$ cat config.mk
export PLATFORM = asap7
export DESIGN_NAME = cpu_run_chk_lane
export DESIGN_NICKNAME = d
export VERILOG_FILES = /design/src/rtl/cpu_run_checker.sv
export SDC_FILE = /design/constraint.sdc
export NUM_CORES = 1
export LEC_CHECK = 0
export BUFFER_PORTS_ARGS = -buffer_cell BUFx2_ASAP7_75t_R
export CAP_MARGIN = 30
export CORE_MARGIN = 2.5
export CORE_UTILIZATION = 30
export CORNER = TC
export DETAILED_ROUTE_END_ITERATION = 16
export GPL_ROUTABILITY_DRIVEN = 0
export PLACE_DENSITY_LB_ADDON = 0.3
export SYNTH_ARGS = -nofsm -noshare
export SYNTH_HDL_FRONTEND = slang
export SYNTH_SLANG_ARGS = --single-unit
$ cat constraint.sdc
# times in ps, capacitances in fF
create_clock -name clk -period 280 [get_ports clk]
set_input_delay 84 -clock clk [delete_from_list [all_inputs] [get_ports clk]]
set_output_delay 84 -clock clk [all_outputs]
set_load 3 [all_outputs]
$ cat src/rtl/cpu_run_checker.sv
// Run monitor for the multi-cycle cpu core: counts events, detects the jump-to-self halt,
// compares captured stores against an expected table and reports pass/fail/timeout.

// One check channel: latched address/expected value, last captured store, seen flag.
module cpu_run_chk_lane #(
  parameter int DATA_W = 32,
  parameter int ADDR_W = 32
) (
  input  logic              clk,
  input  logic              rst_n,
  input  logic              load,
  input  logic              cap_en,
  input  logic              eval,
  input  logic [ADDR_W-1:0] chk_addr,
  input  logic [DATA_W-1:0] chk_exp,
  input  logic [ADDR_W-1:0] mem_addr,
  input  logic [DATA_W-1:0] mem_wdata,
  output logic              fail
);
  logic [ADDR_W-1:0] addr_q, addr_d;
  logic [DATA_W-1:0] exp_q, exp_d, cap_q, cap_d;
  logic              seen_q, seen_d, fail_q, fail_d;

  always_comb begin
    addr_d = addr_q;
    exp_d  = exp_q;
    cap_d  = cap_q;
    seen_d = seen_q;
    fail_d = fail_q;
    if (load) begin
      addr_d = chk_addr;
      exp_d  = chk_exp;
      cap_d  = '0;
      seen_d = 1'b0;
      fail_d = 1'b0;
    end else begin
      // last write wins
      if (cap_en && (mem_addr == addr_q)) begin
        cap_d  = mem_wdata;
        seen_d = 1'b1;
      end
      if (eval) fail_d = !seen_q || (cap_q != exp_q);
    end
  end

  always_ff @(posedge clk or negedge rst_n) begin
    if (!rst_n) begin
      addr_q <= '0;
      exp_q  <= '0;
      cap_q  <= '0;
      seen_q <= 1'b0;
      fail_q <= 1'b0;
    end else begin
      addr_q <= addr_d;
      exp_q  <= exp_d;
      cap_q  <= cap_d;
      seen_q <= seen_d;
      fail_q <= fail_d;
    end
  end

  assign fail = fail_q;
endmodule

==> impl_metrics.xml, run 1 <==
<?xml version="1.0" encoding="UTF-8"?>
<metrics>
  <group name="run_status">
    <metric name="status" unit="">finished, violations left</metric>
    <metric name="failed_checks" unit="">negative setup slack</metric>
  </group>
  <group name="floorplan">
    <metric name="design.die.area" unit="um2">445</metric>
    <metric name="num_rows" unit="">58</metric>
    <metric name="dieHeight" unit="um">21.1</metric>
    <metric name="io-pin-count" unit="">134</metric>
    <metric name="die_width" unit="um">21.1</metric>
    <metric name="placeableCoreArea" unit="um2">251</metric>
    <metric name="start_util" unit="">0.310</metric>
  </group>
  <group name="detailed_routing">
    <metric name="first_iter_violations" unit="">118</metric>
    <metric name="first_pass_iters" unit="">4</metric>
    <metric name="sum_of_routed_wire_length_over_all_layers" unit="um">2110</metric>
    <metric name="postRouteAntennaNets" unit="">0</metric>
    <metric name="routed-via-count" unit="">5677</metric>
    <metric name="detailed_route_vias_per_instance" unit="">6.40</metric>
    <metric name="detail_route.drc_violations" unit="">0</metric>
    <metric name="post_drt_wl_per_cell" unit="um">2.38</metric>
  </group>
  <group name="clocking">
    <metric name="clock_path_buffers" unit="">2</metric>
    <metric name="clk-insertion-delay-late" unit="ps">67</metric>
    <metric name="number_of_buffers_created_by_cts" unit="">9</metric>
    <metric name="holdBufCountCts" unit="">0</metric>
    <metric name="cts-root-buf" unit="">BUFx4_ASAP7_75t_R</metric>
    <metric name="cts_tree" unit="">done</metric>
    <metric name="cts-resized-gates" unit="">0</metric>
    <metric name="clock_sink_count" unit="">98</metric>
    <metric name="h-tree-depth" unit="">3</metric>
    <metric name="clk_pin_slew_worst_paths" unit="ps">29</metric>
  </group>
  <group name="synthesis">
    <metric name="synth_async_sr_flop_share" unit="">1.00</metric>
    <metric name="dominantRegCellSynth" unit="">DFFASRHQNx1_ASAP7_75t_R</metric>
    <metric name="synth_seq_cells" unit="">98</metric>
    <metric name="post_synth_instance_area" unit="um2">77.8</metric>
    <metric name="post_synthesis_average_cell_area" unit="um2">0.159</metric>
    <metric name="seq_area_frac_synth" unit="">0.478</metric>
    <metric name="ys_types" unit="">34</metric>
    <metric name="syn-instance-count" unit="">489</metric>
    <metric name="synth-warning-count" unit="">1</metric>
  </group>
  <group name="critical_path">
    <metric name="timing.critical_path.to_type" unit="">flop</metric>
    <metric name="kind_of_start_point_of_the_critical_path" unit="">flop</metric>
    <metric name="crit_arrival" unit="ps">353</metric>
    <metric name="worst_r2r_path_depth" unit="">6</metric>
    <metric name="reg2reg_setup_slack" unit="ps">-23</metric>
    <metric name="r2r_end" unit="">cap_q[31]</metric>
    <metric name="criticalPathCategory" unit="">flop to flop</metric>
    <metric name="required_time_at_the_worst_slack_endpoint" unit="ps">329</metric>
    <metric name="regToRegStartpoint" unit="">addr_q[17]</metric>
    <metric name="worstPathMaxFanout" unit="">9</metric>
  </group>
  <group name="timing">
    <metric name="maxSlewHeadroom" unit="">0.678</metric>
    <metric name="part_of_the_cycle_the_worst_path_needs" unit="">1.08</metric>
    <metric name="worst-slew-pin-transition" unit="ps">103</metric>
    <metric name="max_freq" unit="GHz">3.30</metric>
    <metric name="post-route-min-period" unit="ps">303</metric>
    <metric name="final-max-slew-violation-count" unit="">0</metric>
    <metric name="report.final.setup_viol" unit="">33</metric>
    <metric name="fin_hold_ws" unit="ps">22.8</metric>
    <metric name="clock-skew-final" unit="ps">5.00</metric>
    <metric name="final.setup.worst_slack" unit="ps">-23.2</metric>
    <metric name="count_of_endpoints_failing_hold_in_the_final_timing_report" unit="">0</metric>
    <metric name="grt_setup_unrepaired" unit="">yes</metric>
  </group>
  <group name="global_routing">
    <metric name="grt_first_pass_wirelength" unit="um">3110</metric>
    <metric name="first_global_vias" unit="">5410</metric>
    <metric name="globalRouteOverflowTotal" unit="">0</metric>
    <metric name="grt_max_degree" unit="">54</metric>
    <metric name="globalRouteTotalUtil" unit="">0.0558</metric>
  </group>
  <group name="finish">
    <metric name="area_delta_synth_final" unit="%">36.6</metric>
    <metric name="n_antenna_cell" unit="">0</metric>
    <metric name="fill_cells" unit="">1275</metric>
    <metric name="design.final.nets" unit="">900</metric>
    <metric name="area_used_by_multi_input_combinational_logic" unit="um2">42.6</metric>
    <metric name="sequential_cell_area" unit="um2">37.1</metric>
    <metric name="ratio_of_cells_with_drive_above_1_in_the_final_layout" unit="">0.455</metric>
    <metric name="finish.instance_area" unit="um2">106</metric>
  </group>
  <group name="placed_design">
    <metric name="dpl-instance-area" unit="um2">105</metric>
    <metric name="port-buffer-count" unit="">133</metric>
    <metric name="hpwl" unit="um">1720</metric>
  </group>
  <group name="power">
    <metric name="cellLeakagePower" unit="uW">0.0708</metric>
    <metric name="ir_worst_vdd" unit="mV">2.83</metric>
    <metric name="power.density_cell_area" unit="nW/um2">7220</metric>
  </group>
  <group name="flow_run">
    <metric name="maxCapViolations" unit="">0</metric>
  </group>
  <group name="worst_hold_path">
    <metric name="min_path_type" unit="">input port to async pin</metric>
  </group>
</metrics>
[synthesized netlist by cell type, drive strengths merged, types with 2 or more instances]
master,count,area share
OR4,3,0.0041
AO221,3,0.0056
AO21,96,0.11
INV,12,0.0068
AND3,6,0.0068
NAND2,6,0.0068
AND2,8,0.0098
XOR2,20,0.042
AND5,39,0.059
OR2,3,0.0038
DFFASRHQN,98,0.48
AND4,13,0.018
XNOR2,27,0.056
AOI211,3,0.0068
NAND3,3,0.0062
BUF,34,0.036
AOI22,6,0.011
OA22,6,0.011
OAI22,2,0.0038
NOR2,95,0.11
[report_power, final]
part           switching, uW  internal, uW  leakage (uW)
Clock                    144          80.7       0.00176
Combinational           91.7           114        0.0531
Sequential              22.1           315        0.0159
[cells by family (layout without fill, tap and decap cells)]
kind of cell / Yosys count / after routing / synth area share
xor gates and xnor gates: 47 / 47 / 0.0975
and+or+nand+nor: 176 / 176 / 0.221
DFF: 98 / 98 / 0.478
buffers and inverters: 46 / 231 / 0.0429
AOI/OAI and AO/OA: 121 / 121 / 0.161
other: 1 / 98 / 0.000563
[registers in the layout, indices dropped and copies added (netlist names)]
signal / cells
addr_q: 32
cap_q: 32
exp_q: 32
fail: 1
seen_q: 1
[worst max-delay path by stage]
stage	startpoint	endpoint	slack, ps
finish	addr_q[17]	cap_q[31]	-23
detailed placement	mem_addr[30]	cap_q[31]	-52
floorplan	mem_addr[17]	cap_q[1]	-16
global route	addr_q[11]	cap_q[31]	-32
CTS	addr_q[17]	cap_q[31]	-25
global placement	mem_addr[17]	cap_q[0]	-51
[critical path: stages (launching register included)]
cell and delay, ps:
DFFASRHQNx1_ASAP7_75t_R 69, XOR2x2_ASAP7_75t_R 39, AND5x1_ASAP7_75t_R 42, AND4x2_ASAP7_75t_R 48, BUFx6f_ASAP7_75t_R 28, AND5x1_ASAP7_75t_R 42, AO21x1_ASAP7_75t_R 17
[layout by cell type, fill, tap and decap left out, types with 5 or more instances in the layout]
| cell type | synthesis | routed |
|---|---|---|
| BUFx4_ASAP7_75t_R | 0 | 9 |
| OA22x2_ASAP7_75t_R | 6 | 6 |
| BUFx3_ASAP7_75t_R | 3 | 59 |
| INVx1_ASAP7_75t_R | 12 | 11 |
| AND2x2_ASAP7_75t_R | 7 | 7 |
| XNOR2x2_ASAP7_75t_R | 27 | 27 |
| TIEHIx1_ASAP7_75t_R | 1 | 98 |
| AND5x2_ASAP7_75t_R | 0 | 31 |
| AND3x1_ASAP7_75t_R | 6 | 6 |
| AND4x2_ASAP7_75t_R | 5 | 5 |
| XOR2x2_ASAP7_75t_R | 17 | 17 |
| BUFx2_ASAP7_75t_R | 27 | 132 |
| AND5x1_ASAP7_75t_R | 39 | 8 |
| NAND2x1_ASAP7_75t_R | 6 | 6 |
| AO21x2_ASAP7_75t_R | 30 | 30 |
| AND4x1_ASAP7_75t_R | 8 | 8 |
| BUFx6f_ASAP7_75t_R | 4 | 13 |
| NOR2x1_ASAP7_75t_R | 95 | 95 |
| DFFASRHQNx1_ASAP7_75t_R | 98 | 98 |
| AOI22x1_ASAP7_75t_R | 6 | 6 |
| AO21x1_ASAP7_75t_R | 66 | 66 |
[routing by layer]
metal	track usage	vias to the layer above	wire, um
M1	-	2181	-
M2	0.115	3111	767
M3	0.0932	304	866
M4	0.0395	81	309
M5	0.0308	0	166
M6	0	0	0
M7	0	-	0
[per-stage QoR]
stage	setup TNS, ps	setup slack (ps)	utilization	cells	total power [uW]
after floorplan	-479	-15.7	-	586	468
after global placement	-1583	-51.2	0.417	871	551
after detailed placement	-1608	-52.5	0.417	871	552
after CTS	-710	-25.1	0.423	887	773
after global routing	-918	-32.3	0.423	887	794
final	-658	-23.2	0.423	887	767
[timing repair]
item / in CTS / in global routing
setup buffers: 1 / 0
endpoints found under the setup margin: 33 / 33
hold endpoints to repair: 0 / 0
[cell type report]
cell class,count,area share
Tap cell,116,0.0318
Clock inverter,4,0.00316
Sequential cell,98,0.350
Tie cell,98,0.0404
Multi-Input combinational cell,344,0.401
Timing Repair Buffer,204,0.157
Clock buffer,11,0.0110
Inverter,12,0.00508
Note: power is estimated with default switching activity, not from simulation.
==> run 2, diff against run 1 <==
--- a/config.mk
+++ b/config.mk
@@ -8,8 +8,9 @@
 export BUFFER_PORTS_ARGS = -buffer_cell BUFx2_ASAP7_75t_R
 export CAP_MARGIN = 30
 export CORE_MARGIN = 2.5
-export CORE_UTILIZATION = 30
+export CORE_UTILIZATION = 50
 export CORNER = TC
+export CTS_CLUSTER_DIAMETER = 25
 export DETAILED_ROUTE_END_ITERATION = 16
 export GPL_ROUTABILITY_DRIVEN = 0
 export PLACE_DENSITY_LB_ADDON = 0.3
==> run 2 against run 1 <==
The flow still finishes with violations (negative setup slack); die area shrank 31%; via count rose by 4.4%; maximum frequency decreased by 2.3%; total power up 0.51%; critical path depth stayed put; routed wire length down 4.2%; worst hold slack worse by 9.3 ps; global-route usage up 2.3 points; utilization grew 27 points; worst setup slack worse by 7.1 ps; clock power rose by 2%; register-to-register slack got worse by 7 ps; critical path type unchanged.
==> impl_metrics.xml, run 2 (same netlist as run 1, synthesis figures left out) <==
<?xml version="1.0" encoding="UTF-8"?>
<metrics>
  <group name="run_status">
    <metric name="status" unit="">finished, violations left</metric>
    <metric name="failed_checks" unit="">negative setup slack</metric>
  </group>
  <group name="finish">
    <metric name="area_delta_synth_final" unit="%">35.3</metric>
    <metric name="mostFrequentLayoutCells" unit="">BUFx2_ASAP7_75t_R, DFFASRHQNx1_ASAP7_75t_R, TIEHIx1_ASAP7_75t_R</metric>
    <metric name="n_antenna_cell" unit="">0</metric>
    <metric name="area_used_by_multi_input_combinational_logic" unit="um2">42.7</metric>
    <metric name="layout_top_registers" unit="">addr_q x32, cap_q x32, exp_q x32</metric>
    <metric name="final_cells" unit="">854</metric>
    <metric name="ratio_of_cells_with_drive_above_1_in_the_final_layout" unit="">0.452</metric>
    <metric name="sequential_cell_area" unit="um2">37.1</metric>
    <metric name="fill_cells" unit="">711</metric>
    <metric name="leading_cell_type_in_the_layout_fill_and_taps_excluded" unit="">BUFx2_ASAP7_75t_R</metric>
    <metric name="design.final.nets" unit="">893</metric>
  </group>
  <group name="timing">
    <metric name="max_freq" unit="GHz">3.22</metric>
    <metric name="maxSlewHeadroom" unit="">0.643</metric>
    <metric name="final-max-slew-violation-count" unit="">0</metric>
    <metric name="report.final.setup_viol" unit="">33</metric>
    <metric name="clock-skew-final" unit="ps">5.98</metric>
    <metric name="worst-slew-pin-transition" unit="ps">114</metric>
    <metric name="grt_setup_unrepaired" unit="">yes</metric>
    <metric name="fin_hold_ws" unit="ps">13.6</metric>
    <metric name="part_of_the_cycle_the_worst_path_needs" unit="">1.11</metric>
    <metric name="final.setup.worst_slack" unit="ps">-30.4</metric>
    <metric name="post-route-min-period" unit="ps">310</metric>
    <metric name="count_of_endpoints_failing_hold_in_the_final_timing_report" unit="">0</metric>
  </group>
  <group name="critical_path">
    <metric name="path_delay_family" unit="">simple AND/OR/NAND/NOR gates</metric>
    <metric name="crit_start" unit="">addr_q[25]</metric>
    <metric name="required_time_at_the_worst_slack_endpoint" unit="ps">329</metric>
    <metric name="worst-path-buf-inv" unit="">1</metric>
    <metric name="timing.critical_path.to_type" unit="">flop</metric>
    <metric name="crit_arrival" unit="ps">360</metric>
    <metric name="worstPathMaxFanout" unit="">13</metric>
    <metric name="regToRegStartpoint" unit="">addr_q[25]</metric>
    <metric name="cp_slowest_cell" unit="">DFFASRHQNx1_ASAP7_75t_R</metric>
    <metric name="cp_cell_sequence" unit="">XOR2x2 -&gt; AND5x1 -&gt; AND4x2 -&gt; BUFx6f -&gt; AND5x2 -&gt; AO21x2</metric>
    <metric name="kind_of_start_point_of_the_critical_path" unit="">flop</metric>
    <metric name="cp_slowest_stage_delay" unit="ps">78</metric>
    <metric name="criticalPathCategory" unit="">flop to flop</metric>
  </group>
  <group name="placed_design">
    <metric name="placedCellCount" unit="">836</metric>
    <metric name="port-buffer-count" unit="">133</metric>
    <metric name="hpwl" unit="um">1620</metric>
    <metric name="preCtsSetupSlack" unit="ps">-51.0</metric>
  </group>
  <group name="floorplan">
    <metric name="placeableCoreArea" unit="um2">151</metric>
    <metric name="die_width" unit="um">17.5</metric>
    <metric name="dieHeight" unit="um">17.5</metric>
    <metric name="io-pin-count" unit="">134</metric>
    <metric name="num_rows" unit="">45</metric>
    <metric name="start_util" unit="">0.515</metric>
    <metric name="design.die.area" unit="um2">305</metric>
  </group>
  <group name="global_routing">
    <metric name="globalRouteOverflowTotal" unit="">0</metric>
    <metric name="first_global_vias" unit="">5763</metric>
    <metric name="grt_max_degree" unit="">63</metric>
    <metric name="grt_first_pass_wirelength" unit="um">3010</metric>
    <metric name="globalRouteTotalUtil" unit="">0.0787</metric>
  </group>
  <group name="power">
    <metric name="clock_power_share" unit="">0.297</metric>
    <metric name="combinational_fraction_of_design_power" unit="">0.264</metric>
    <metric name="cellLeakagePower" unit="uW">0.0710</metric>
    <metric name="power.density_cell_area" unit="nW/um2">7330</metric>
    <metric name="ir_worst_vdd" unit="mV">2.74</metric>
    <metric name="internal_power" unit="uW">518</metric>
    <metric name="sw_frac" unit="">0.328</metric>
    <metric name="power.net_switching" unit="uW">253</metric>
    <metric name="sequentialPowerShare" unit="">0.439</metric>
  </group>
  <group name="detailed_routing">
    <metric name="post_drt_wl_per_cell" unit="um">2.37</metric>
    <metric name="detail_route.drc_violations" unit="">0</metric>
    <metric name="postRouteAntennaNets" unit="">0</metric>
    <metric name="routed-via-count" unit="">5925</metric>
    <metric name="sum_of_routed_wire_length_over_all_layers" unit="um">2020</metric>
    <metric name="first_iter_violations" unit="">202</metric>
    <metric name="first_pass_iters" unit="">4</metric>
    <metric name="detailed_route_vias_per_instance" unit="">6.94</metric>
  </group>
  <group name="clocking">
    <metric name="number_of_buffers_created_by_cts" unit="">9</metric>
    <metric name="clk_pin_slew_worst_paths" unit="ps">27</metric>
    <metric name="clock_path_buffers" unit="">2</metric>
    <metric name="cts-root-buf" unit="">BUFx4_ASAP7_75t_R</metric>
    <metric name="h-tree-depth" unit="">3</metric>
    <metric name="clock_sink_count" unit="">98</metric>
    <metric name="cts_tree" unit="">done</metric>
    <metric name="clk-insertion-delay-late" unit="ps">68</metric>
  </group>
  <group name="flow_run">
    <metric name="maxCapViolations" unit="">0</metric>
  </group>
  <group name="worst_hold_path">
    <metric name="min_path_type" unit="">input port to async pin</metric>
  </group>
</metrics>
## run 2: cell types whose count changed in the layout (fill, tap and decap cells not counted), sizes merged
cell  change
BUF       -7
## run 2: worst reg2reg max path, stage delays in order, from the launching register on
cell,delay [ps]
DFFASRHQNx1_ASAP7_75t_R,78
XOR2x2_ASAP7_75t_R,42
AND5x1_ASAP7_75t_R,38
AND4x2_ASAP7_75t_R,45
BUFx6f_ASAP7_75t_R,32
AND5x2_ASAP7_75t_R,43
AO21x2_ASAP7_75t_R,17
## run 2: repair_timing
item                                   in CTS  in global routing
hold buffers                                0                  0
cloned                                      0                  2
pin swaps                                   0                  5
endpoints found under the hold margin       0                  0
gates resized for setup                     2                  7
setup endpoints to repair                  33                 33
setup buffers                               1                  0
## run 2: metrics by stage
stage / total power [uW] / cell area [um2] / utilization / TNS (ps)
final: 771 / 105 / 0.697 / -860
after global routing: 794 / 105 / 0.697 / -926
after CTS: 771 / 105 / 0.695 / -791
after global placement: 545 / 103 / 0.684 / -1479
after detailed placement: 548 / 103 / 0.684 / -1557
after floorplan: 468 / 87.9 / - / -479
## run 2: cell type report
cell class | count | share of cell area
clock inverter | 4 | 0.00291
tie | 98 | 0.0407
clock buffer | 11 | 0.0123
tap | 90 | 0.0249
sequential | 98 | 0.353
timing repair buffer | 197 | 0.155
multi-input combinational | 344 | 0.405
inverter | 12 | 0.00513
## run 2: path summary, 6_finish.rpt
kind	to	slack, ps	cells past startpoint
setup / recovery	cap_q[24]	-30	6
hold / removal	exp_q[19]	14	1
setup reg to reg	cap_q[24]	-30	6
hold reg to reg	seen_q	61	1
max in group asynchronous	exp_q[30]	184	2
min in group clk	addr_q[31]	31	2
## run 2: power groups by stage
stage	sequential, uW	combinational, uW	clock (uW)
after floorplan	347	121	0
after global placement	347	198	0
after detailed placement	347	201	0
after CTS	338	202	231
after global routing	340	212	242
final	339	204	229
## run 2: per-layer routing
| layer | wire, um | up-vias | share of wire | GRT usage |
|---|---|---|---|---|
| M6 | 0 | 0 | 0 | 0 |
| M7 | 0 | - | 0 | 0 |
| M1 | - | 2169 | - | - |
| M2 | 623 | 3209 | 0.31 | 0.148 |
| M3 | 900 | 439 | 0.45 | 0.147 |
| M5 | 164 | 0 | 0.081 | 0.0416 |
| M4 | 333 | 108 | 0.16 | 0.0526 |
